The PDK used here is ASAP7 with modified .lib files: the timing, capacitance and power values were changed, while the .lef, .gds and wire RC files are unchanged. All results below are for the modified .lib, and differ from what the original PDK gives.

$ cat src/rtl/simon_pkg.sv
// Shared types and helpers for the Simon game blocks.
//   color_t      : 2-bit colour code, one per switch/LED.
//   LEVEL_W      : width of the round index / level.
//   rc_state_t   : response_collector FSM states.
//   FAIL_*       : values carried on fail_cause alongside a fail pulse.
//   is_press     : true when exactly one switch is set.
//   encode_sw    : one-hot switch pattern -> colour code.
//   color_led    : colour code -> one-hot LED pattern.
package simon_pkg;

    localparam int LEVEL_W = 4;

    typedef enum logic [1:0] {
        C0 = 2'd0,
        C1 = 2'd1,
        C2 = 2'd2,
        C3 = 2'd3
    } color_t;

    typedef enum logic [2:0] {
        IDLE         = 3'd0,
        WAIT_PRESS   = 3'd1,
        DEBOUNCE_P   = 3'd2,
        FETCH        = 3'd3,
        CHECK        = 3'd4,
        WAIT_RELEASE = 3'd5,
        HALT         = 3'd6
    } rc_state_t;

    localparam logic FAIL_WRONG   = 1'b0;
    localparam logic FAIL_TIMEOUT = 1'b1;

    function automatic logic is_press(input logic [3:0] sw);
        return (sw != 4'b0000) && ((sw & (sw - 4'd1)) == 4'b0000);
    endfunction

    // Only meaningful for a one-hot pattern; the highest set bit wins otherwise.
    function automatic color_t encode_sw(input logic [3:0] sw);
        color_t c;
        c = C0;
        if (sw[1]) c = C1;
        if (sw[2]) c = C2;
        if (sw[3]) c = C3;
        return c;
    endfunction

    function automatic logic [3:0] color_led(input color_t c);
        return 4'b0001 << c;
    endfunction

endpackage

$ cat src/rtl/sw_debouncer.sv
// Two-flop synchronizer plus a consecutive-match counter.
//   clk, reset : clock, asynchronous active-low reset.
//   sw_raw     : raw switch inputs.
//   target     : pattern the synchronized switches must hold.
//   restart    : clears the match count (held while nobody is debouncing).
//   sw_sync    : synchronized switch pattern.
//   stable     : high in the cycle that completes DEBOUNCE_CYC consecutive
//                cycles of sw_sync == target since the last restart.
module sw_debouncer #(
    parameter int DEBOUNCE_CYC = 1_000_000
) (
    input  logic       clk,
    input  logic       reset,
    input  logic [3:0] sw_raw,
    input  logic [3:0] target,
    input  logic       restart,
    output logic [3:0] sw_sync,
    output logic       stable
);

    localparam int              CNT_W    = $clog2(DEBOUNCE_CYC + 1);
    localparam logic [CNT_W-1:0] CNT_MAX  = CNT_W'(DEBOUNCE_CYC);
    localparam logic [CNT_W-1:0] CNT_LAST = CNT_W'(DEBOUNCE_CYC - 1);

    logic [3:0]       sync_1;
    logic [CNT_W-1:0] cnt;
    logic             match;

    assign match  = (sw_sync == target);
    // The current matching cycle is the DEBOUNCE_CYC-th once cnt holds the
    // previous DEBOUNCE_CYC-1 matches.
    assign stable = match && !restart && (cnt >= CNT_LAST);

    always_ff @(posedge clk or negedge reset) begin
        if (!reset) begin
            sync_1  <= 4'b0000;
            sw_sync <= 4'b0000;
            cnt     <= '0;
        end else begin
            sync_1  <= sw_raw;
            sw_sync <= sync_1;
            if (restart || !match) begin
                cnt <= '0;
            end else if (cnt < CNT_MAX) begin
                cnt <= cnt + 1'b1;
            end
        end
    end

endmodule

$ cat src/rtl/response_collector.sv
// Collects the player's switch entries for one Simon round and checks each
// against the stored sequence.
//   clk, reset  : clock, asynchronous active-low reset.
//   on_off      : high runs/holds a round, low aborts to IDLE.
//   level       : index of the last entry checked this round.
//   sw          : raw player switches, one per colour.
//   mem_num     : sequence memory read data for address.
//   address     : sequence memory read address (index, 0 in IDLE).
//   led         : [3:0] entered colour, [8] round won, [9] round lost.
//   done        : one-cycle pulse, all entries matched.
//   fail        : one-cycle pulse, wrong colour or timeout.
//   fail_cause  : valid with fail, FAIL_WRONG or FAIL_TIMEOUT.
//   dbg_state   : current FSM state.
// All outputs are registered: they are computed from the next-state values.
module response_collector
    import simon_pkg::*;
#(
    parameter int DEBOUNCE_CYC = 1_000_000,
    parameter int TIMEOUT_CYC  = 250_000_000
) (
    input  logic               clk,
    input  logic               reset,
    input  logic               on_off,
    input  logic [LEVEL_W-1:0] level,
    input  logic [3:0]         sw,
    input  logic [1:0]         mem_num,
    output logic [LEVEL_W-1:0] address,
    output logic [9:0]         led,
    output logic               done,
    output logic               fail,
    output logic               fail_cause,
    output rc_state_t          dbg_state
);

    localparam int            TO_W    = $clog2(TIMEOUT_CYC + 1);
    localparam logic [TO_W-1:0] TO_LAST = TO_W'(TIMEOUT_CYC - 1);
    localparam logic [9:0]    LED_WIN  = 10'b01_0000_0000;
    localparam logic [9:0]    LED_LOSE = 10'b10_0000_0000;

    rc_state_t          state_q, state_n;
    logic [LEVEL_W-1:0] index_q, index_n;
    logic [TO_W-1:0]    to_cnt_q, to_cnt_n;
    logic [3:0]         pat_q, pat_n;
    color_t             code_q, code_n;
    logic [LEVEL_W-1:0] address_n;
    logic [9:0]         led_n;
    logic               done_n, fail_n, cause_n;

    logic [3:0] sw_sync;
    logic [3:0] deb_target;
    logic       deb_restart;
    logic       deb_stable;

    // One debouncer serves both phases: the latched press pattern while
    // debouncing a press, all-zero while waiting for the release.
    assign deb_target  = (state_q == WAIT_RELEASE) ? 4'b0000 : pat_q;
    assign deb_restart = !((state_q == DEBOUNCE_P) || (state_q == WAIT_RELEASE));

    sw_debouncer #(
        .DEBOUNCE_CYC(DEBOUNCE_CYC)
    ) u_debouncer (
        .clk    (clk),
        .reset  (reset),
        .sw_raw (sw),
        .target (deb_target),
        .restart(deb_restart),
        .sw_sync(sw_sync),
        .stable (deb_stable)
    );

    assign dbg_state = state_q;

    always_comb begin
        state_n  = state_q;
        index_n  = index_q;
        to_cnt_n = to_cnt_q;
        pat_n    = pat_q;
        code_n   = code_q;
        done_n   = 1'b0;
        fail_n   = 1'b0;
        cause_n  = 1'b0;
        led_n    = 10'b0;

        if (!on_off) begin
            state_n  = IDLE;
            index_n  = '0;
            to_cnt_n = '0;
        end else begin
            unique case (state_q)
                IDLE: begin
                    index_n  = '0;
                    to_cnt_n = '0;
                    state_n  = WAIT_PRESS;
                end
                WAIT_PRESS: begin
                    // Timeout is checked first so it wins over a press.
                    if (to_cnt_q >= TO_LAST) begin
                        fail_n  = 1'b1;
                        cause_n = FAIL_TIMEOUT;
                        led_n   = LED_LOSE;
                        state_n = HALT;
                    end else begin
                        to_cnt_n = to_cnt_q + 1'b1;
                        if (is_press(sw_sync)) begin
                            pat_n   = sw_sync;
                            state_n = DEBOUNCE_P;
                        end
                    end
                end
                DEBOUNCE_P: begin
                    if (to_cnt_q >= TO_LAST) begin
                        fail_n  = 1'b1;
                        cause_n = FAIL_TIMEOUT;
                        led_n   = LED_LOSE;
                        state_n = HALT;
                    end else begin
                        to_cnt_n = to_cnt_q + 1'b1;
                        if (sw_sync != pat_q) begin
                            state_n = WAIT_PRESS;
                        end else if (deb_stable) begin
                            code_n  = encode_sw(pat_q);
                            state_n = FETCH;
                        end
                    end
                end
                FETCH: begin
                    // Address already shows index; this cycle lets a
                    // registered memory return mem_num.
                    state_n = CHECK;
                end
                CHECK: begin
                    if (code_q != color_t'(mem_num)) begin
                        fail_n  = 1'b1;
                        cause_n = FAIL_WRONG;
                        led_n   = LED_LOSE;
                        state_n = HALT;
                    end else begin
                        state_n = WAIT_RELEASE;
                    end
                end
                WAIT_RELEASE: begin
                    if (deb_stable) begin
                        if (index_q == level) begin
                            done_n  = 1'b1;
                            led_n   = LED_WIN;
                            state_n = HALT;
                        end else begin
                            index_n  = index_q + 1'b1;
                            to_cnt_n = '0;
                            state_n  = WAIT_PRESS;
                        end
                    end
                end
                HALT: begin
                    led_n = led;
                end
                default: begin
                    state_n = IDLE;
                end
            endcase

            if ((state_n == CHECK) || (state_n == WAIT_RELEASE)) begin
                led_n = {6'b0, color_led(code_n)};
            end
        end

        address_n = (state_n == IDLE) ? '0 : index_n;
    end

    always_ff @(posedge clk or negedge reset) begin
        if (!reset) begin
            state_q    <= IDLE;
            index_q    <= '0;
            to_cnt_q   <= '0;
            pat_q      <= 4'b0000;
            code_q     <= C0;
            address    <= '0;
            led        <= 10'b0;
            done       <= 1'b0;
            fail       <= 1'b0;
            fail_cause <= 1'b0;
        end else begin
            state_q    <= state_n;
            index_q    <= index_n;
            to_cnt_q   <= to_cnt_n;
            pat_q      <= pat_n;
            code_q     <= code_n;
            address    <= address_n;
            led        <= led_n;
            done       <= done_n;
            fail       <= fail_n;
            fail_cause <= cause_n;
        end
    end

endmodule

$ cat config.mk
export PLATFORM = asap7
export DESIGN_NAME = response_collector
export DESIGN_NICKNAME = d
export VERILOG_FILES = /design/src/rtl/simon_pkg.sv /design/src/rtl/sw_debouncer.sv /design/src/rtl/response_collector.sv
export SDC_FILE = /design/constraint.sdc
export NUM_CORES = 1
export LEC_CHECK = 0
export BUFFER_PORTS_ARGS = -buffer_cell BUFx2_ASAP7_75t_R
export CORE_MARGIN = 1.5
export CORE_UTILIZATION = 40
export CORNER = WC
export DETAILED_ROUTE_END_ITERATION = 8
export GPL_TIMING_DRIVEN = 0
export PLACE_DENSITY = 0.65
export SLEW_MARGIN = 10
export SYNTH_ARGS = -nofsm -noshare
export SYNTH_HDL_FRONTEND = slang
export SYNTH_HIERARCHICAL = 1
export SYNTH_MINIMUM_KEEP_SIZE = 0
export SYNTH_SLANG_ARGS = --single-unit
export WC_NLDM_LIB_FILES = /design/modified/asap7sc7p5t_AO_RVT_SS_nldm_211120.lib /design/modified/asap7sc7p5t_INVBUF_RVT_SS_nldm_220122.lib /design/modified/asap7sc7p5t_OA_RVT_SS_nldm_211120.lib /design/modified/asap7sc7p5t_SIMPLE_RVT_SS_nldm_211120.lib /design/modified/asap7sc7p5t_SEQ_RVT_SS_nldm_220123.lib
$ cat constraint.sdc
# times in ps, capacitances in fF
create_clock -name clk -period 780 [get_ports clk]
set_input_delay 78 -clock clk [delete_from_list [all_inputs] [get_ports clk]]
set_output_delay 78 -clock clk [all_outputs]
set_load 0.5 [all_outputs]
$ cat asap7_excerpts/config.mk
# Excerpt of asap7/config.mk
# A value set with ?= is a default, which the design's own settings replace.
export DONT_USE_CELLS          = *x1p*_ASAP7* *xp*_ASAP7*
export DONT_USE_CELLS          += SDF* ICG*
export MIN_ROUTING_LAYER       ?= M2
export MIN_CLK_ROUTING_LAYER   ?= M4
export MAX_ROUTING_LAYER       ?= M7
$ cat asap7_excerpts/tech.lef
# Excerpt of asap7/lef/asap7_tech_1x_201209.lef
LAYER M1
  TYPE ROUTING ;
  DIRECTION VERTICAL ;
  PITCH 0.036 ;
  WIDTH 0.018 ;
END M1
LAYER M2
  TYPE ROUTING ;
  DIRECTION HORIZONTAL ;
  WIDTH 0.018 ;
  PITCH 0.045 0.036 ;
END M2
LAYER M3
  TYPE ROUTING ;
  DIRECTION VERTICAL ;
  PITCH 0.036 ;
  WIDTH 0.018 ;
END M3
LAYER M4
  TYPE ROUTING ;
  DIRECTION HORIZONTAL ;
  PITCH 0.048 ;
  WIDTH 0.024 ;
END M4
LAYER M5
  TYPE ROUTING ;
  DIRECTION VERTICAL ;
  PITCH 0.048 ;
  WIDTH 0.024 ;
END M5
LAYER M6
  TYPE ROUTING ;
  DIRECTION HORIZONTAL ;
  PITCH 0.064 ;
  WIDTH 0.032 ;
END M6
LAYER M7
  TYPE ROUTING ;
  DIRECTION VERTICAL ;
  PITCH 0.064 ;
  WIDTH 0.032 ;
  TYPE ROUTING ;
  DIRECTION VERTICAL ;
END M7
# Excerpt of asap7/lef/asap7sc7p5t_28_R_1x_220121a.lef
SITE asap7sc7p5t
  CLASS CORE ;
  SIZE 0.054 BY 0.270 ;
END asap7sc7p5t
$ cat asap7_excerpts/setRC.tcl
# Excerpt of asap7/setRC.tcl
# kohm/um and fF/um, for estimates until the routed wires are extracted.
set_layer_rc -layer M2 -resistance 4.62311E-02 -capacitance 1.84542E-01
set_layer_rc -layer M3 -resistance 3.63251E-02 -capacitance 1.53955E-01
set_layer_rc -layer M4 -resistance 2.03083E-02 -capacitance 1.89434E-01
set_layer_rc -layer M5 -resistance 1.93005E-02 -capacitance 1.71593E-01
set_layer_rc -layer M6 -resistance 1.18619E-02 -capacitance 1.76146E-01
set_layer_rc -layer M7 -resistance 1.25311E-02 -capacitance 1.47030E-01
set_wire_rc -signal -resistance 3.23151E-02 -capacitance 1.73323E-01
set_wire_rc -clock -resistance 5.13971E-02 -capacitance 1.44549E-01
$ cat asap7_excerpts/modified/cells.lib
/* modified .lib (not the original values) */
/* An excerpt, not the whole library; the values are the modified ones that the flow read. Cells:
   for some kinds of gate, the type with the most total area after synthesis of the first run. Some
   cells of the worst setup path after synthesis of the first run are included. Some of that path's
   arcs have their delay table, with only the index points near the path's slews and loads. Where
   several tables fit an arc's edges, the slowest sets its delay; tables that set no delay on this
   path are left out. Further tables are examples, with their first few index points only. Units and
   nominal conditions, the same in each file, are given once. Other cells, attributes and tables are
   omitted. */
/* /design/modified/asap7sc7p5t_AO_RVT_SS_nldm_211120.lib (modified) */
library (asap7sc7p5t_AO_RVT_SS_nldm_211120) {
  delay_model : table_lookup;
  capacitive_load_unit (1,ff);
  leakage_power_unit : "1pW";
  time_unit : "1ps";
  voltage_unit : "1V";
  nom_voltage : 0.63;
  lu_table_template (delay_template_7x7_x1) {
    variable_1 : input_net_transition;
    variable_2 : total_output_net_capacitance;
  }
  cell (AO21x1_ASAP7_75t_R) {
    area : 0.08748;
    leakage_power () {
      value : 1818.95;
    }
    pin (Y) {
      direction : output;
      function : "(A1 * A2) + (B)";
      timing () {
        related_pin : "B";
        timing_sense : positive_unate;
        timing_type : combinational;
        when : "(!A1 * A2)";
        cell_fall (delay_template_7x7_x1) {
          index_1 ("5, 10, 20");
          index_2 ("0.72, 1.44");
          values ( \
            "23.7834, 27.3056", \
            "24.7429, 28.2554", \
            "26.5245, 30.0457" \
          );
        }
      }
    }
    pin (A1) {
      direction : input;
      capacitance : 0.43733;
    }
    pin (A2) {
      direction : input;
      capacitance : 0.449014;
    }
    pin (B) {
      direction : input;
      capacitance : 0.44977;
    }
  }
}
/* /design/modified/asap7sc7p5t_INVBUF_RVT_SS_nldm_220122.lib (modified) */
library (asap7sc7p5t_INVBUF_RVT_SS_nldm_211120) {
  lu_table_template (delay_template_7x7_x1) {
    variable_1 : input_net_transition;
    variable_2 : total_output_net_capacitance;
  }
  cell (BUFx2_ASAP7_75t_R) {
    area : 0.0729;
    leakage_power () {
      value : 3074.02;
    }
    pin (Y) {
      direction : output;
      function : "A";
      timing () {
        related_pin : "A";
        timing_sense : positive_unate;
        timing_type : combinational;
        cell_fall (delay_template_7x7_x1) {
          index_1 ("20, 40, 80");
          index_2 ("2.88, 5.76, 11.52");
          values ( \
            "28.9574, 35.0405, 46.2071", \
            "34.377, 40.436, 51.4867", \
            "43.1593, 49.4514, 60.6786" \
          );
        }
      }
    }
    pin (A) {
      direction : input;
      capacitance : 0.440655;
    }
  }
  cell (INVx1_ASAP7_75t_R) {
    area : 0.04374;
    leakage_power () {
      value : 1117.31;
    }
    pin (Y) {
      direction : output;
      function : "!A";
      timing () {
        related_pin : "A";
        timing_sense : negative_unate;
        timing_type : combinational;
        cell_fall (delay_template_7x7_x1) {
          index_1 ("40, 80");
          index_2 ("1.44, 2.88, 5.76, 11.52");
          values ( \
            "17.1795, 23.3047, 33.4869, 53.7487", \
            "23.5461, 32.1403, 44.7811, 65.2319" \
          );
        }
      }
    }
    pin (A) {
      direction : input;
      capacitance : 0.567191;
    }
  }
}
/* /design/modified/asap7sc7p5t_OA_RVT_SS_nldm_211120.lib (modified) */
library (asap7sc7p5t_OA_RVT_SS_nldm_211120) {
  lu_table_template (delay_template_7x7_x1) {
    variable_1 : input_net_transition;
    variable_2 : total_output_net_capacitance;
  }
  power_lut_template (power_template_7x7_x1) {
    variable_1 : input_transition_time;
    variable_2 : total_output_net_capacitance;
  }
  cell (OA211x2_ASAP7_75t_R) {
    area : 0.11664;
    leakage_power () {
      value : 3771.13;
    }
    pin (Y) {
      direction : output;
      function : "(A1 * B * C) + (A2 * B * C)";
      timing () {
        related_pin : "A2";
        timing_sense : positive_unate;
        timing_type : combinational;
        cell_fall (delay_template_7x7_x1) {
          index_1 ("20, 40");
          index_2 ("1.44, 2.88");
          values ( \
            "37.2415, 41.5733", \
            "41.3573, 45.6888" \
          );
        }
      }
      internal_power () {
        related_pin : "C";
        when : "(!A1 * A2 * B)";
        rise_power (power_template_7x7_x1) {
          index_1 ("5, 10");
          index_2 ("1.44, 2.88, 5.76");
          values ( \
            "0.144204, 0.147983, 0.153356", \
            "0.143526, 0.147316, 0.152739" \
          );
        }
      }
    }
    pin (A1) {
      direction : input;
      capacitance : 0.529446;
    }
    pin (A2) {
      direction : input;
      capacitance : 0.563242;
    }
    pin (B) {
      direction : input;
      capacitance : 0.426982;
    }
    pin (C) {
      direction : input;
      capacitance : 0.438933;
    }
  }
}
/* /design/modified/asap7sc7p5t_SIMPLE_RVT_SS_nldm_211120.lib (modified) */
library (asap7sc7p5t_SIMPLE_RVT_SS_nldm_211120) {
  lu_table_template (delay_template_7x7_x1) {
    variable_1 : input_net_transition;
    variable_2 : total_output_net_capacitance;
  }
  power_lut_template (power_template_7x7_x1) {
    variable_1 : input_transition_time;
    variable_2 : total_output_net_capacitance;
  }
  cell (AND2x2_ASAP7_75t_R) {
    area : 0.08748;
    pin (Y) {
      direction : output;
      function : "(A * B)";
      timing () {
        related_pin : "B";
        timing_sense : positive_unate;
        timing_type : combinational;
        cell_rise (delay_template_7x7_x1) {
          index_1 ("10, 20");
          index_2 ("5.76, 11.52");
          values ( \
            "29.4479, 41.7392", \
            "31.5536, 43.8192" \
          );
        }
      }
    }
    pin (A) {
      direction : input;
      capacitance : 0.425121;
    }
    pin (B) {
      direction : input;
      capacitance : 0.465869;
    }
  }
  cell (AND3x1_ASAP7_75t_R) {
    area : 0.08748;
    leakage_power () {
      value : 1568.11;
    }
    pin (Y) {
      direction : output;
      function : "(A * B * C)";
      internal_power () {
        related_pin : "C";
        rise_power (power_template_7x7_x1) {
          index_1 ("5, 10, 20");
          index_2 ("0.72, 1.44, 2.88");
          values ( \
            "0.0589628, 0.0611539, 0.0634069", \
            "0.0575557, 0.0596981, 0.0619487", \
            "0.0555956, 0.0576023, 0.0598047" \
          );
        }
      }
    }
    pin (A) {
      direction : input;
      capacitance : 0.521235;
    }
    pin (B) {
      direction : input;
      capacitance : 0.485576;
    }
    pin (C) {
      direction : input;
      capacitance : 0.484826;
    }
  }
  cell (NAND2x1_ASAP7_75t_R) {
    area : 0.08748;
    leakage_power () {
      value : 1223.88;
    }
    pin (Y) {
      direction : output;
      function : "(!A) + (!B)";
      timing () {
        related_pin : "A";
        timing_sense : negative_unate;
        timing_type : combinational;
        cell_rise (delay_template_7x7_x1) {
          index_1 ("5, 10, 20");
          index_2 ("0.72, 1.44");
          values ( \
            "9.35964, 12.3275", \
            "10.3877, 13.381", \
            "12.5998, 15.5749" \
          );
        }
      }
    }
    pin (A) {
      direction : input;
      capacitance : 1.01739;
    }
    pin (B) {
      direction : input;
      capacitance : 1.01689;
    }
  }
  cell (NOR2x1_ASAP7_75t_R) {
    area : 0.08748;
    leakage_power () {
      value : 1176.7;
    }
    pin (Y) {
      direction : output;
      function : "(!A * !B)";
      timing () {
        related_pin : "B";
        timing_sense : negative_unate;
        timing_type : combinational;
        cell_rise (delay_template_7x7_x1) {
          index_1 ("20, 40, 80");
          index_2 ("0.72, 1.44");
          values ( \
            "9.08259, 11.6859", \
            "11.2713, 14.774", \
            "13.979, 18.5859" \
          );
        }
      }
    }
    pin (A) {
      direction : input;
      capacitance : 1.11884;
    }
    pin (B) {
      direction : input;
      capacitance : 1.13723;
    }
  }
  cell (OR3x1_ASAP7_75t_R) {
    area : 0.08748;
    leakage_power () {
      value : 1249.81;
    }
    pin (Y) {
      direction : output;
      function : "(A) + (B) + (C)";
      timing () {
        related_pin : "A";
        timing_sense : positive_unate;
        timing_type : combinational;
        cell_fall (delay_template_7x7_x1) {
          index_1 ("10, 20, 40");
          index_2 ("2.88, 5.76");
          values ( \
            "33.3437, 42.6372", \
            "34.6632, 43.9701", \
            "37.972, 47.2768" \
          );
        }
      }
    }
    pin (A) {
      direction : input;
      capacitance : 0.680982;
    }
    pin (B) {
      direction : input;
      capacitance : 0.63352;
    }
    pin (C) {
      direction : input;
      capacitance : 0.634166;
    }
  }
  cell (TIEHIx1_ASAP7_75t_R) {
    area : 0.04374;
    leakage_power () {
      value : 1.34294;
    }
    pin (H) {
      direction : output;
      function : "1";
    }
  }
  cell (XNOR2x1_ASAP7_75t_R) {
    area : 0.17496;
    pin (Y) {
      direction : output;
      function : "(A * B) + (!A * !B)";
      timing () {
        related_pin : "A";
        timing_sense : positive_unate;
        timing_type : combinational;
        when : "B";
        cell_fall (delay_template_7x7_x1) {
          index_1 ("10, 20");
          index_2 ("0.72, 1.44");
          values ( \
            "22.7622, 25.5251", \
            "25.4567, 28.2706" \
          );
        }
      }
    }
    pin (A) {
      direction : input;
      capacitance : 1.42096;
    }
    pin (B) {
      direction : input;
      capacitance : 1.42996;
    }
  }
  cell (XNOR2x2_ASAP7_75t_R) {
    area : 0.16038;
    leakage_power () {
      value : 5575.93;
    }
    pin (Y) {
      direction : output;
      function : "(A * B) + (!A * !B)";
    }
    pin (A) {
      direction : input;
      capacitance : 0.920235;
    }
    pin (B) {
      direction : input;
      capacitance : 0.875967;
    }
  }
}
/* /design/modified/asap7sc7p5t_SEQ_RVT_SS_nldm_220123.lib (modified) */
library (asap7sc7p5t_SEQ_RVT_SS_nldm_220123) {
  lu_table_template (delay_template_7x7) {
    variable_1 : input_net_transition;
    variable_2 : total_output_net_capacitance;
  }
  power_lut_template (passive_power_template_7x1) {
    variable_1 : input_transition_time;
  }
  cell (DFFASRHQNx1_ASAP7_75t_R) {
    area : 0.37908;
    leakage_power () {
      value : 4324.74;
    }
    pin (QN) {
      direction : output;
      function : "IQN";
      timing () {
        related_pin : "CLK";
        timing_sense : non_unate;
        timing_type : rising_edge;
        cell_fall (delay_template_7x7) {
          index_1 ("5, 10");
          index_2 ("0.72, 1.44, 2.88");
          values ( \
            "50.6175, 56.51, 65.4532", \
            "51.7718, 57.6775, 66.6225" \
          );
        }
      }
    }
    pin (CLK) {
      direction : input;
      capacitance : 0.538138;
      internal_power () {
        when : "(!D * !RESETN * !SETN * !QN)";
        rise_power (passive_power_template_7x1) {
          index_1 ("5, 10");
          values ( \
            "0.254722, 0.252835" \
          );
        }
      }
    }
    pin (D) {
      direction : input;
      capacitance : 0.654486;
    }
    pin (RESETN) {
      direction : input;
      capacitance : 0.872991;
    }
    pin (SETN) {
      direction : input;
      capacitance : 1.27275;
    }
    ff (IQN,IQNN) {
      clear : "!SETN";
      clocked_on : "CLK";
      next_state : "!D";
      preset : "!RESETN";
    }
  }
}
The following results are with the modified .lib, not the original.
* Yosys cells after proc, flatten, opt, wreduce, memory -nomap -nowiden
Index checks and enable logic that the tools add are counted.
** Word-level totals
- Logic and storage cells :: 105
- Register bits after elaboration :: 86
** Operators by class
- $add $sub $neg :: 4
- Reductions and logical operators :: 16
- Shift operators :: 1
- Bitwise gates (word level) :: 2
- Eq/ne operators :: 17
- Mux-type cells :: 49
- Order comparisons :: 3
** Operator list (number)
- 28-bit 2-to-1 mux :: 4
- 28-bit case mux with 3 select lines :: 1
- 10-bit 2-to-1 mux :: 4
- 20-bit 2-to-1 mux :: 2
- 10-bit case mux with 4 select lines :: 1
- 28-bit by 1-bit adder with 28-bit output, second input constant :: 1
- 28-bit >= comparator, second input constant :: 1
- 3-bit 2-to-1 mux :: 9
- 3-bit case mux with 7 select lines :: 1
- 20-bit by 1-bit adder with 20-bit output, second input constant :: 1
- 20-bit >= comparator, second input constant :: 1
- 20-bit < comparator, second input constant :: 1
- 4-bit 2-to-1 mux :: 5
- 9-bit 2-to-1 mux :: 2
- 2-bit 2-to-1 mux :: 8
- 3-bit equality test, second input constant :: 5
- 3-bit inequality test, second input constant :: 4
- 1-bit 2-to-1 mux :: 10
- 4-bit equality test :: 2
- 4-bit case mux with 2 select lines :: 1
- 4-bit AND reduction :: 2
- 3-bit by 2-bit equality test with 1-bit output, second input constant :: 2
- 3-bit logical NOT :: 2
- 4-bit by 1-bit adder with 4-bit output, second input constant :: 1
- 16 further kinds :: 21

* Depth between registers and ports, before layout
Gate-level depths: netlist of the first run.
- Depth after elaboration :: 14
- Depth in mapped cells :: 15

* Hierarchy
Netlist of the first run, hierarchy kept.
** By module, submodules not included
- response_collector :: times used 1, seq. area each 20.470 µm², area an instance 53.377 µm², cells each 401
- sw_debouncer :: times used 1, seq. area each 10.614 µm², area an instance 20.893 µm², cells each 128

* Least setup slack after synthesis of the first run
No wires, ideal clock.
- Path type :: flip-flop to flip-flop
- Start point :: register state_q[0] (netlist: dbg_state[0])
- End point :: register index_q[3]
- Required time :: 773.5 ps
- Setup time :: 6.5 ps
- Setup slack :: 276.2 ps
- Arrival time :: 497.3 ps
- Stages on the path, launching flop included :: 15
- Buffers on the path :: 1
- Cell sequence :: DFFASRHQNx1 BUFx2 NOR2x1 AND2x2 NOR2x1 XNOR2x1 OR5x1 OR2x2 AOI211x1 INVx1 OR3x1 OR4x1 OA211x2 AO21x1 AND2x2
** Between the ends
- Longest elaborated chain between the ends :: 8
** Ends and longest elaborated chain
- start, declared :: line response_collector.sv:40 : rc_state_t state_q, state_n;
- start signal, assigned :: line response_collector.sv:183 : state_q <= state_n;
- 3-bit equality test :: line response_collector.sv:56 : assign deb_target = (state_q == WAIT_RELEASE) ? 4'b0000 : pat_q;
- 4-bit 2-to-1 mux :: line response_collector.sv:56
- via deb_target[3] :: line response_collector.sv:50 : logic [3:0] deb_target;
- 4-bit equality test :: line sw_debouncer.sv:29 : assign match = (sw_sync == target);
- 1-bit logical AND (2 in series) :: line sw_debouncer.sv:32 : assign stable = match && !restart && (cnt >= CNT_LAST);
- via deb_stable :: line response_collector.sv:52 : logic deb_stable;
- 4-bit 2-to-1 mux :: line response_collector.sv:142 : if (deb_stable) begin
- 4-bit case mux with 2 select lines :: line response_collector.sv:89 : unique case (state_q)
- 4-bit 2-to-1 mux :: line response_collector.sv:84 : if (!on_off) begin
- via index_n[3] :: line response_collector.sv:41 : logic [LEVEL_W-1:0] index_q, index_n;
- end signal, assigned :: line response_collector.sv:184 : index_q <= index_n;
- end, declared :: line response_collector.sv:41
The timed path passes the listed nets, and every way through them passes these cells.
A chain may end at the register's enable or synchronous reset.

* Worst setup path in the final report of the first run
- Start point :: register state_q[0] (netlist: dbg_state[0])
- End point :: register to_cnt_q[19]
** Between the ends
- Longest elaborated chain between the ends :: 7
** Ends and longest elaborated chain
- 3-bit equality test :: line response_collector.sv:56
- 4-bit 2-to-1 mux :: line response_collector.sv:56
- via deb_target[3] :: line response_collector.sv:50
- 4-bit equality test :: line sw_debouncer.sv:29
- 1-bit logical AND (2 in series) :: line sw_debouncer.sv:32
- via deb_stable :: line response_collector.sv:52
- 3-bit inequality test (no line)
- 4-bit AND reduction (no line)
- end signal, assigned :: line response_collector.sv:185 : to_cnt_q <= to_cnt_n;
- end, declared :: line response_collector.sv:42 : logic [TO_W-1:0] to_cnt_q, to_cnt_n;
The timed path passes the listed nets, and every way through them passes these cells.

* The excerpt's cells in the synthesized netlist of the first run
** Instances and area
- DFFASRHQNx1 :: number 82, total area 31.085 µm²
- AND3x1 :: number 37, total area 3.237 µm²
- OA211x2 :: number 26, total area 3.033 µm²
- OR3x1 :: number 32, total area 2.799 µm²
- INVx1 :: number 62, total area 2.712 µm²
- AO21x1 :: number 30, total area 2.624 µm²
- NOR2x1 :: number 29, total area 2.537 µm²
- BUFx2 :: number 26, total area 1.895 µm²
- NAND2x1 :: number 20, total area 1.750 µm²
- XNOR2x2 :: number 10, total area 1.604 µm²
- AND2x2 :: number 16, total area 1.400 µm²
- XNOR2x1 :: number 1, total area 0.175 µm²
- TIEHIx1 :: number 2, total area 0.087 µm²
- other types (30) :: number 156, total area 19.333 µm²
- total :: number 529, total area 74.271 µm²

* Slew, load and delay along the worst setup path after synthesis of the first run
No wires, ideal clock.
** Launch
- Path type :: flip-flop to flip-flop
- Launch clock arrival :: 0.0 ps
** Arcs
- DFFASRHQNx1 :: timing arc CLK->QN, edge in and out rise->fall, slew at the input 0.0 ps, load 2.47 fF, arc delay 61.8 ps
- BUFx2 :: timing arc A->Y, edge in and out fall->fall, slew at the input 35.2 ps, load 6.43 fF, arc delay 40.4 ps
- NOR2x1 :: timing arc B->Y, edge in and out fall->rise, slew at the input 29.9 ps, load 0.95 fF, arc delay 11.1 ps
- AND2x2 :: timing arc B->Y, edge in and out rise->rise, slew at the input 14.1 ps, load 5.96 fF, arc delay 30.7 ps
- NOR2x1 :: timing arc B->Y, edge in and out rise->fall, slew at the input 32.2 ps, load 1.42 fF, arc delay 12.7 ps
- XNOR2x1 :: timing arc A->Y, edge in and out fall->fall, slew at the input 13.7 ps, load 0.54 fF, arc delay 23.1 ps
- OR5x1 :: timing arc D->Y, edge in and out fall->fall, slew at the input 14.1 ps, load 2.47 fF, arc delay 51.9 ps
- OR2x2 :: timing arc A->Y, edge in and out fall->fall, slew at the input 26.8 ps, load 2.24 fF, arc delay 26.4 ps
- AOI211x1 :: timing arc B->Y, edge in and out fall->rise, slew at the input 13.0 ps, load 3.75 fF, arc delay 38.1 ps
- INVx1 :: timing arc A->Y, edge in and out rise->fall, slew at the input 71.0 ps, load 3.83 fF, arc delay 34.1 ps
- OR3x1 :: timing arc A->Y, edge in and out fall->fall, slew at the input 38.5 ps, load 2.98 fF, arc delay 38.1 ps
- OR4x1 :: timing arc D->Y, edge in and out fall->fall, slew at the input 24.5 ps, load 3.31 fF, arc delay 47.6 ps
- OA211x2 :: timing arc A2->Y, edge in and out fall->fall, slew at the input 28.9 ps, load 0.45 fF, arc delay 36.1 ps
- AO21x1 :: timing arc B->Y, edge in and out fall->fall, slew at the input 13.8 ps, load 0.94 fF, arc delay 26.5 ps
- AND2x2 :: timing arc B->Y, edge in and out fall->fall, slew at the input 13.5 ps, load 0.65 fF, arc delay 18.7 ps
** End of the path
- Arrival time :: 497.3 ps
- Required time :: 773.5 ps
- Setup slack :: 276.2 ps

The following results are with the modified .lib, not the original.
==> reports/qor.txt, run 1 <==
Post_cts resized = 0
Final #Nets = 670
Syn Area/Cell = 0.140 um2
Worst-case reg-to-reg path depth = 14
Core Area = 184 um2
CTS Buf Count = 9
Highest clock rate = 1790 MHz
CP Cell Sequence = BUFx2 > NOR2x1 > AND2x2 > NOR2x1 > XNOR2x1 > OR5x1 > OR2x2 > AOI211x1 > INVx1 > OAI21x1 > BUFx2 > AND4x1 > AO21x1 > AND3x1
Detail Route Antenna Nets = 0
Peak supply drop = 0.999 mV
Clock Root Buffer = BUFx4
Port buffer count = 28
Slew headroom = 0.731
Max-cap violations = 0
Die area = 276 um2
DRC = 0
FF-to-FF setup slack = 223 ps
Status = complete, no violations
Initial Util = 0.404
Critical Path AT = 612 ps
Vias per cell = 6.98
Overall Power = 204 uW
Worst-Skew Late Latency = 75 ps
Top-level I/O count = 33
Clock skew = 7.71 ps
Die width = 16.6 um
Top cell type's share of synthesized area = 0.419
Reg clk slew, reported paths = 37 ps
Hold Slack = 11.5 ps
Slew @ Worst Pin = 86.0 ps
Share of the clock period used by the worst path = 0.715
Largest area contributor in the netlist = DFFASRHQNx1
CTS max path bufs = 2
Synth-to-layout area growth = 15.0%
Antenna fix cells = 0
Largest net degree at the start of global routing = 38
Crit path launch type = flip-flop
Routed wire length per instance = 1.90 um
Share of cells above drive strength 1 = 0.282
Clock sinks = 82
Fillers = 948
P_leak = 1.26 uW
Final Cell Area = 85.4 um2
GRT Total Usage = 0.0642
Ys Warns = 33
Final min period = 557 ps
Drt pass-1 iters = 4
Total grt overflow = 0
Final GP Congestion = 0.556
Register area share after synthesis = 0.419
Mapped cell area = 74.3 um2
Synth Flop Type = DFFASRHQNx1
Total number of H-tree levels = 3
Site Rows = 50
HPWL after DPL = 1080 um
Worst Hold Class = input port to asynchronous set/reset pin
Pwr/cell area = 2390 mW/mm2
Die Y = 16.6 um
Worst path max stage delay = 71 ps
Starting DRT DRC Count = 183
Via count = 5317
Final core occ = 0.465
Slew Limit Fails = 0
Final wirelength = 1450 um
Crit Path Max Fanout = 10
RSZ-0062 raised after global routing = false
Worst Path Required = 835 ps
Synth area leaders = DFFASRHQNx1 (42%), AND3x1 (4.4%), OA211x2 (4.1%)
Vias in the first global route = 4825
Netlist cell types = 43
CTS tree = built
Placed cell areas = 83.5 um2
Setup_tns = 0 ps
Critical Path End Type = flip-flop
Seq cells post-synth = 82
Post-synthesis async set-or-reset flop share = 1.00
Slowest cell on crit path = DFFASRHQNx1
Final hold violations = 0
Post-synthesis cell count = 529
Worst Path Class, Setup = flip-flop to flip-flop
Final setup violation count = 0
First-pass GRT wire length = 2360 um
-- area by class of cell --
| type | instances | area, um2 | share of cell area |
|---|---|---|---|
| Timing Repair Buffer | 34 | 3.00 | 0.0352 |
| Clock buffer | 9 | 0.919 | 0.0108 |
| Buffer | 39 | 3.73 | 0.0437 |
| Inverter | 63 | 2.83 | 0.0331 |
| Tap cell | 100 | 2.92 | 0.0342 |
| Multi-Input combinational cell | 342 | 36.5 | 0.427 |
| Sequential cell | 82 | 31.1 | 0.364 |
| Clock inverter | 7 | 0.642 | 0.00751 |
| Tie cell | 86 | 3.76 | 0.0441 |
-- cell usage after synthesis (6+ instances only) --
library cell,n
AOI211x1,9
AND4x1,13
AOI21x1,8
NAND2x1,20
AND2x2,16
INVx1,62
NOR2x1,29
OR5x1,6
OA21x2,13
XNOR2x2,10
AO21x1,30
BUFx2,26
DFFASRHQNx1,82
OR3x1,32
XOR2x2,6
OR2x2,10
OR4x1,20
OA211x2,26
OAI21x1,23
AND3x1,37
-- cells in the final DEF (no fill, tap or decap), types with 13 or more instances in the layout --
master	synthesis	routed
NAND2x1	20	20
OA21x2	13	13
AND2x2	16	16
OR3x1	32	32
OAI21x1	23	23
DFFASRHQNx1	82	82
AO21x1	30	30
AND4x1	13	13
TIEHIx1	2	82
OR4x1	20	20
AND3x1	37	37
BUFx2	26	57
INVx1	62	62
NOR2x1	29	29
OA211x2	26	26
-- state kept, by name (all words and copies together) (netlist names) --
signal and flops:
code_q 2, fail 1, led 6, pat_q 4, u_debouncer/cnt 20, fail_cause 1
u_debouncer/sync_1 4, u_debouncer/sw_sync 4, done 1, to_cnt_q 28, dbg_state 3, index_q 4
address 4
-- layer usage --
metal | wire [um] | track usage | up-vias
M1 | - | - | 2012
M2 | 558 | 0.147 | 3004
M3 | 751 | 0.131 | 258
M4 | 108 | 0.0178 | 43
M5 | 29 | 0.0156 | 0
M6 | 0 | 0 | 0
M7 | 0 | 0 | -
-- stage by stage --
| step | setup slack (ps) | instances |
|---|---|---|
| after floorplan | 276 | 612 |
| after global placement | 230 | 740 |
| after detailed placement | 227 | 742 |
| after CTS | 220 | 758 |
| after global routing | 199 | 762 |
| final | 223 | 762 |
-- kinds of logic (layout without fill, tap and decap cells) --
logic type      after synthesis  after routing  share of synthesized area
other cells                   3             86                    0.00177
simple gates                197            197                      0.248
compound gates              128            128                      0.207
xor+xnor                     17             17                     0.0369
flops                        82             82                      0.419
buf+inv                     102            152                     0.0883
-- where the power goes --
part           total [uW]  internal [uW]  switching (uW)
logic                56.7           25.2            30.5
clock network        64.1           22.3            41.8
registers            83.4           78.5            4.65
total                 204            126            77.0
-- critical path, delay by kind of cell, from the launching register on --
family	cells	cell delay (ps)
and+or+nand+nor	7	205
buffers and inverters	3	130
AOI/OAI and AO/OA	3	105
DFF	1	71
xor gates and xnor gates	1	24
-- repair_timing --
| item | CTS | global route |
|---|---|---|
| hold endpoints to repair | 0 | 4 |
| setup buffers | 0 | 0 |
| endpoints found under the setup margin | 0 | 0 |
| hold buffers | 0 | 4 |
-- path summary, 6_finish.rpt --
check	startpoint	endpoint
worst min register to register	u_debouncer/sync_1[2]$_DFF_PN0_	u_debouncer/sw_sync[2]$_DFF_PN0_
worst max-delay path	dbg_state[0]$_DFF_PN0_	to_cnt_q[19]$_DFFE_PN0P_
max in group asynchronous	reset	u_debouncer/cnt[8]$_DFFE_PN0P_
worst max register to register	dbg_state[0]$_DFF_PN0_	to_cnt_q[19]$_DFFE_PN0P_
min in group clk	sw[3]	u_debouncer/sync_1[3]$_DFF_PN0_
worst min-delay path	reset	to_cnt_q[24]$_DFFE_PN0P_
Power figures use the tool's default switching activity.
==> run 2, diff against run 1 <==
ABC_AREA = 1   (was default)
clock period = 560 ps   (was 780 ps; I/O delays follow)
The following results are with the modified .lib, not the original.
==> reports/qor.txt, run 2 <==
Total number of H-tree levels = 3 (unchanged)
Clock Root Buffer = BUFx4
Cts hold-fix bufs = 8 (+8)
Share of cells above drive strength 1 = 0.230 (-0.0525)
Largest net degree at the start of global routing = 39 (+2.6%)
M3 routed wirelength = 713 um (-5.1%)
Max-cap violations = 0 (unchanged)
RSZ-0062 raised after global routing = false
Syn Area/Cell = 0.129 um2 (-8.3%)
Final GP Congestion = 0.541 (-2.7%)
Commonest non-fill, non-tap cell in the layout = NAND2x1
Critical Path AT = 566 ps (-47 ps)
HPWL after DPL = 1120 um (+3.6%)
Count leader, synth = NAND2x1
Seq cells post-synth = 82 (unchanged)
Core Area = 222 um2 (+21%)
Slew headroom = 0.668 (-0.0633)
Most frequent cells in the layout = NAND2x1 (117), NOR2x1 (107), INVx1 (83), DFFASRHQNx1 (82), TIEHIx1 (82)
Post-synthesis async set-or-reset flop share = 1.00 (unchanged)
First-pass GRT wire length = 2440 um (+3.4%)
FF-to-FF Start = dbg_state[0]$_DFF_PN0_
Worst Path Required = 613 ps (-222 ps)
Status = complete, no violations
Drt pass-1 iters = 3 (-1)
Worst Path Class, Setup = flip-flop to flip-flop
Slew @ Worst Pin = 106 ps (+20.2 ps)
Final #Nets = 843 (+26%)
Slew Limit Fails = 0 (unchanged)
Initial Util = 0.404 (-0.000414)
Peak supply drop = 1.21 mV (+21%)
Final wirelength = 1460 um (+1.2%)
Starting DRT DRC Count = 102 (-44%)
M4 WL = 67 um (-38%)
Biggest regs = to_cnt_q x28, u_debouncer/cnt x20, led x6
Crit path launch type = flip-flop
CTS max path bufs = 2 (unchanged)
Vias in the first global route = 5215 (+8.1%)
Top cell type's share of synthesized area = 0.346 (-0.0720)
Reg clk slew, reported paths = 39 ps (+2 ps)
Post-synthesis cell count = 697 (+32%)
CTS Buf Count = 9 (unchanged)
Ys Warns = 33 (unchanged)
Die area = 323 um2 (+17%)
Pwr/cell area = 2830 mW/mm2 (+18%)
Crit Path Max Fanout = 10 (unchanged)
Post-Layout Cell Count = 945 (+24%)
Synth area leaders = DFFASRHQNx1 (35%), NAND2x1 (11%), NOR2x1 (10%)
CTS tree = built
Via count = 5620 (+5.7%)
Hold Slack = 14.0 ps (+2.51 ps)
Post-CTS Setup Inserts = 0 (unchanged)
GRT Total Usage = 0.0574 (-0.00673)
Largest area contributor in the netlist = DFFASRHQNx1
M2 WL = 652 um (+17%)
Die width = 18.0 um (+8.1%)
Worst-Skew Late Latency = 75 ps (about the same)
Total grt overflow = 0 (unchanged)
FF-to-FF setup slack = 47 ps (-175 ps)
Vias per cell = 5.95 (-15%)
Site Rows = 55 (+10%)
Largest register FFs = 28 (unchanged)
DRC = 0 (unchanged)
P_leak = 1.52 uW (+21%)
Setup_tns = 0 ps (unchanged)
Die Y = 18.0 um (+8.1%)
Post_cts resized = 0 (unchanged)
Largest Register = to_cnt_q
Placed cells = 920 (+24%)
Mapped cell area = 89.7 um2 (+21%)
Clock sinks = 82 (unchanged)
Detail Route Antenna Nets = 0 (unchanged)
Top-level I/O count = 33 (unchanged)
Synth Flop Type = DFFASRHQNx1
Clock skew = 7.36 ps (-0.355 ps)
Final min period = 513 ps (-44.6 ps)
Worst Hold Class = input port to asynchronous set/reset pin
Register area share after synthesis = 0.346 (-0.0720)
Final setup violation count = 0 (unchanged)
Routed wire length per instance = 1.55 um (-18%)
Worst-case reg-to-reg path depth = 18 (+4)
Netlist cell types = 32 (-26%)
Synth-to-layout area growth = 13.8%
Post-synth top cells = NAND2x1 (117), NOR2x1 (107), INVx1 (83)
Antenna fix cells = 0 (unchanged)
Final hold violations = 0 (unchanged)
R2r endpoint = to_cnt_q[12]$_DFFE_PN0P_
Share of the clock period used by the worst path = 0.916 (+0.201)
Overall Power = 289 uW (+41%)
Final core occ = 0.459 (-0.00529)
Highest clock rate = 1950 MHz (+8.7%)
Port buffer count = 28 (unchanged)
Critical Path End Type = flip-flop
-- run 2: kinds of logic after synthesis --
kind of cell           after synthesis  share of synthesized area
AND/OR/NAND/NOR                    343                      0.369
buffers and inverters              130                     0.0961
flip-flops                          82                      0.346
other                                3                    0.00146
AO/OA/AOI/OAI                      115                      0.144
XOR/XNOR                            24                     0.0429
-- run 2: critical path: stages, from the launching register on --
cell and delay, ps:
DFFASRHQNx1 60, BUFx6f 27, NOR2x1 12, AND2x2 22, BUFx3 35, NOR2x1 13, XOR2x2 40, NAND2x1 14
NOR3x1 43, OA21x2 39, INVx1 16, AOI21x1 27, INVx2 14, NAND2x1 10, AOI21x1 23, NOR2x2 26
BUFx4f 40, NAND2x1 14, OAI21x1 9
-- run 2: layout make-up --
cell class / instances / area [um2]
buffer: 39 / 4.46
clock buffer: 9 / 0.919
clock inverter: 7 / 1.11
fill: 1232 / 120
inverter: 91 / 4.16
multi-input combinational: 482 / 49.9
sequential: 82 / 31.1
tap: 110 / 3.21
tie: 86 / 3.76
timing repair buffer: 39 / 3.48
-- run 2: worst max path at each step --
stage          slack, ps              startpoint                       end
3_5_place_dp          53  dbg_state[0]$_DFF_PN0_   to_cnt_q[7]$_DFFE_PN0P_
2_1_floorplan        100  dbg_state[0]$_DFF_PN0_   to_cnt_q[6]$_DFFE_PN0P_
3_3_place_gp          56  dbg_state[0]$_DFF_PN0_   to_cnt_q[7]$_DFFE_PN0P_
6_report              47  dbg_state[0]$_DFF_PN0_  to_cnt_q[12]$_DFFE_PN0P_
5_1_grt               24  dbg_state[0]$_DFF_PN0_   to_cnt_q[6]$_DFFE_PN0P_
4_1_cts               46  dbg_state[0]$_DFF_PN0_  to_cnt_q[12]$_DFFE_PN0P_
-- run 2: power by group --
group | switching [uW] | total, uW | internal [uW]
Clock | 61.5 | 93.6 | 32.1
Combinational | 46.3 | 82.1 | 34.4
Sequential | 5.19 | 113 | 108
-- run 2: per-layer routing --
metal  track usage  part of all wire
M2           0.140              0.45
M3           0.113              0.49
M4          0.0116             0.046
M5          0.0153             0.022
M6               0                 0
M7               0                 0
-- run 2: stage by stage --
stage	setup slack [ps]	area (um2)
floorplan	99.7	93.3
detailed placement	53.1	99.4
global route	24.4	102
CTS	46.5	102
finish	47.2	102
global placement	55.5	98.6
==> run 3, diff against run 2 <==
PLACE_DENSITY = 0.57   (was 0.65)
SYNTH_HIERARCHICAL = default   (was 1)
SYNTH_MINIMUM_KEEP_SIZE = default   (was 0)
The following results are with the modified .lib, not the original.
==> reports/qor.txt, run 3 <==
Status = complete, no violations
Highest clock rate = 2480 MHz (+27%)
Post-synthesis async set-or-reset flop share = 1.00 (unchanged)
Commonest non-fill, non-tap cell in the layout = NAND2x1
P_leak = 1.30 uW (-15%)
Post_cts resized = 0 (unchanged)
Hold Slack = 3.84 ps (-10.2 ps)
Seq cells post-synth = 82 (unchanged)
Synth Flop Type = DFFASRHQNx1
Final #Nets = 810 (-3.9%)
Max-cap violations = 0 (unchanged)
Syn Area/Cell = 0.128 um2 (-0.88%)
Die area = 308 um2 (-4.7%)
Netlist cell types = 39 (+22%)
HPWL after DPL = 1190 um (+6.6%)
Port buffer count = 28 (unchanged)
Share of the clock period used by the worst path = 0.720 (-0.196)
Core Area = 208 um2 (-6.4%)
Reg area = 31.1 um2 (unchanged)
Crit Path Max Fanout = 10 (unchanged)
CTS max path bufs = 2 (unchanged)
First-pass GRT wire length = 2570 um (+5.4%)
Clock skew = 7.73 ps (+0.370 ps)
Synth area leaders = DFFASRHQNx1 (37%), NAND2x1 (12%), NOR2x1 (9.7%)
Clock Root Buffer = BUFx4
Post-synthesis cell count = 664 (-4.7%)
Site Rows = 53 (-3.6%)
Crit path launch type = flip-flop
Final GP Congestion = 0.548 (+1.2%)
Total number of H-tree levels = 3 (unchanged)
RSZ-0062 raised after global routing = false
Critical Path End Type = flip-flop
Bufs and invs on worst path = 5 (unchanged)
Antenna fix cells = 0 (unchanged)
Multi-input logic area = 45.7 um2 (-8.3%)
Count leader, synth = NAND2x1
Worst Hold Class = input port to asynchronous set/reset pin
Largest Register = to_cnt_q
Via count = 5578 (-0.75%)
Slew headroom = 0.629 (-0.0390)
Largest net degree at the start of global routing = 34 (-13%)
CP top delay family = simple AND/OR/NAND/NOR gates
Synth-to-layout area growth = 14.3%
Largest register FFs = 28 (unchanged)
Top cell type's share of synthesized area = 0.367 (+0.0205)
Vias in the first global route = 5441 (+4.3%)
GRT Total Usage = 0.0639 (+0.00649)
Worst path max stage delay = 75 ps (+14 ps)
Reg clk slew, reported paths = 36 ps (-2 ps)
Die Y = 17.6 um (-2.4%)
Starting DRT DRC Count = 86 (-16%)
DRC = 0 (unchanged)
CP Cell Sequence = INVx3 > NOR2x2 > NAND2x2 > AOI21x1 > NOR2x1 > NAND2x2 > NOR3x2 > INVx2 > AOI21x1 > AND2x4 > BUFx12f > NOR2x2 > INVx6 > BUFx12f > NAND2x1 > NAND2x1
Slowest cell on crit path = DFFASRHQNx1
Fillers = 1133 (-8.0%)
Final min period = 403 ps (-110 ps)
Final hold violations = 0 (unchanged)
Biggest regs = to_cnt_q x28, u_debouncer.cnt x20, led x6
Die width = 17.6 um (-2.4%)
FF-to-FF setup slack = 157 ps (+110 ps)
Ys Warns = 1 (-97%)
Mapped cell area = 84.7 um2 (-5.6%)
Final wirelength = 1550 um (+5.7%)
Slew Limit Fails = 0 (unchanged)
Critical Path AT = 458 ps (-108 ps)
Top-level I/O count = 33 (unchanged)
Peak supply drop = 1.89 mV (+57%)
CTS Buf Count = 9 (unchanged)
CTS tree = built
Post-synth top cells = NAND2x1 (115), NOR2x1 (94), INVx1 (89)
Final setup violation count = 0 (unchanged)
Routed wire length per instance = 1.70 um (+10%)
Vias per cell = 6.14 (+3.3%)
Share of cells above drive strength 1 = 0.206 (-0.0242)
Pwr/cell area = 4200 mW/mm2 (+49%)
Total grt overflow = 0 (unchanged)
Worst Path Required = 614 ps (+2 ps)
Initial Util = 0.408 (+0.00365)
Slew @ Worst Pin = 119 ps (+12.5 ps)
Drt pass-1 iters = 2 (-1)
Detail Route Antenna Nets = 0 (unchanged)
Worst-Skew Late Latency = 75 ps (about the same)
Clock sinks = 82 (unchanged)
Most frequent cells in the layout = NAND2x1 (115), NOR2x1 (94), INVx1 (89), DFFASRHQNx1 (82), TIEHIx1 (82)
Setup_tns = 0 ps (unchanged)
Largest area contributor in the netlist = DFFASRHQNx1
Register area share after synthesis = 0.367 (+0.0205)
Worst Path Class, Setup = flip-flop to flip-flop
## run 3: worst paths after layout
path / end / startpoint / cells past startpoint
max in group asynchronous: u_debouncer.sw_sync[0]$_DFF_PN0_ / reset / 2
worst max register to register: to_cnt_q[18]$_DFFE_PN0P_ / dbg_state[1]$_DFF_PN0_ / 16
worst min register to register: u_debouncer.sw_sync[1]$_DFF_PN0_ / u_debouncer.sync_1[1]$_DFF_PN0_ / 1
min in group clk: u_debouncer.sync_1[2]$_DFF_PN0_ / sw[2] / 3
worst max-delay path: to_cnt_q[18]$_DFFE_PN0P_ / dbg_state[1]$_DFF_PN0_ / 16
worst min-delay path: u_debouncer.cnt[12]$_DFFE_PN0P_ / reset / 1
## run 3: power by group
group          leakage, uW  switching, uW  internal (uW)
registers            0.169           8.12            115
logic                 1.08            120           68.7
clock network       0.0436           61.6           32.0
total                 1.30            189            216
## run 3: timing repair
item,CTS,global route
endpoints found under the hold margin,4,0
hold buffers,8,0
setup buffers,0,0
endpoints found under the setup margin,0,0
## run 3: kinds of logic after synthesis
| group | after synthesis | synth area share |
|---|---|---|
| simple gates | 328 | 0.372 |
| xor+xnor | 18 | 0.0343 |
| compound gates | 105 | 0.134 |
| flops | 82 | 0.367 |
| other cells | 2 | 0.00103 |
| buf+inv | 129 | 0.0923 |
## run 3: cell type report
cell class / instances / share of cell area
plain buffers: 31 / 0.0337
clock buffers: 9 / 0.00949
clock inverters: 7 / 0.0117
inverters: 98 / 0.0470
multi-input cells: 451 / 0.472
flip-flops and latches: 82 / 0.321
well taps: 106 / 0.0319
tie cells: 86 / 0.0388
repair buffers: 38 / 0.0340
## run 3: per-layer routing
layer  wire length, um  up-vias  global-route usage
M7                   0        -                   0
M6                   0        0                   0
M5                  41        0              0.0164
M4                  81       40              0.0139
M3                 785      157               0.132
M2                 641     3132               0.148
M1                   -     2249                   -
## run 3: metrics by stage
step | total power [uW] | util | instance area [um2] | setup slack, ps | instances
final | 407 | 0.466 | 96.8 | 157 | 908
after CTS | 410 | 0.466 | 96.8 | 156 | 908
after global routing | 423 | 0.466 | 96.8 | 139 | 908
after floorplan | 286 | - | 88.4 | 206 | 748
after detailed placement | 317 | 0.453 | 94.2 | 162 | 884
after global placement | 315 | 0.450 | 93.5 | 164 | 882
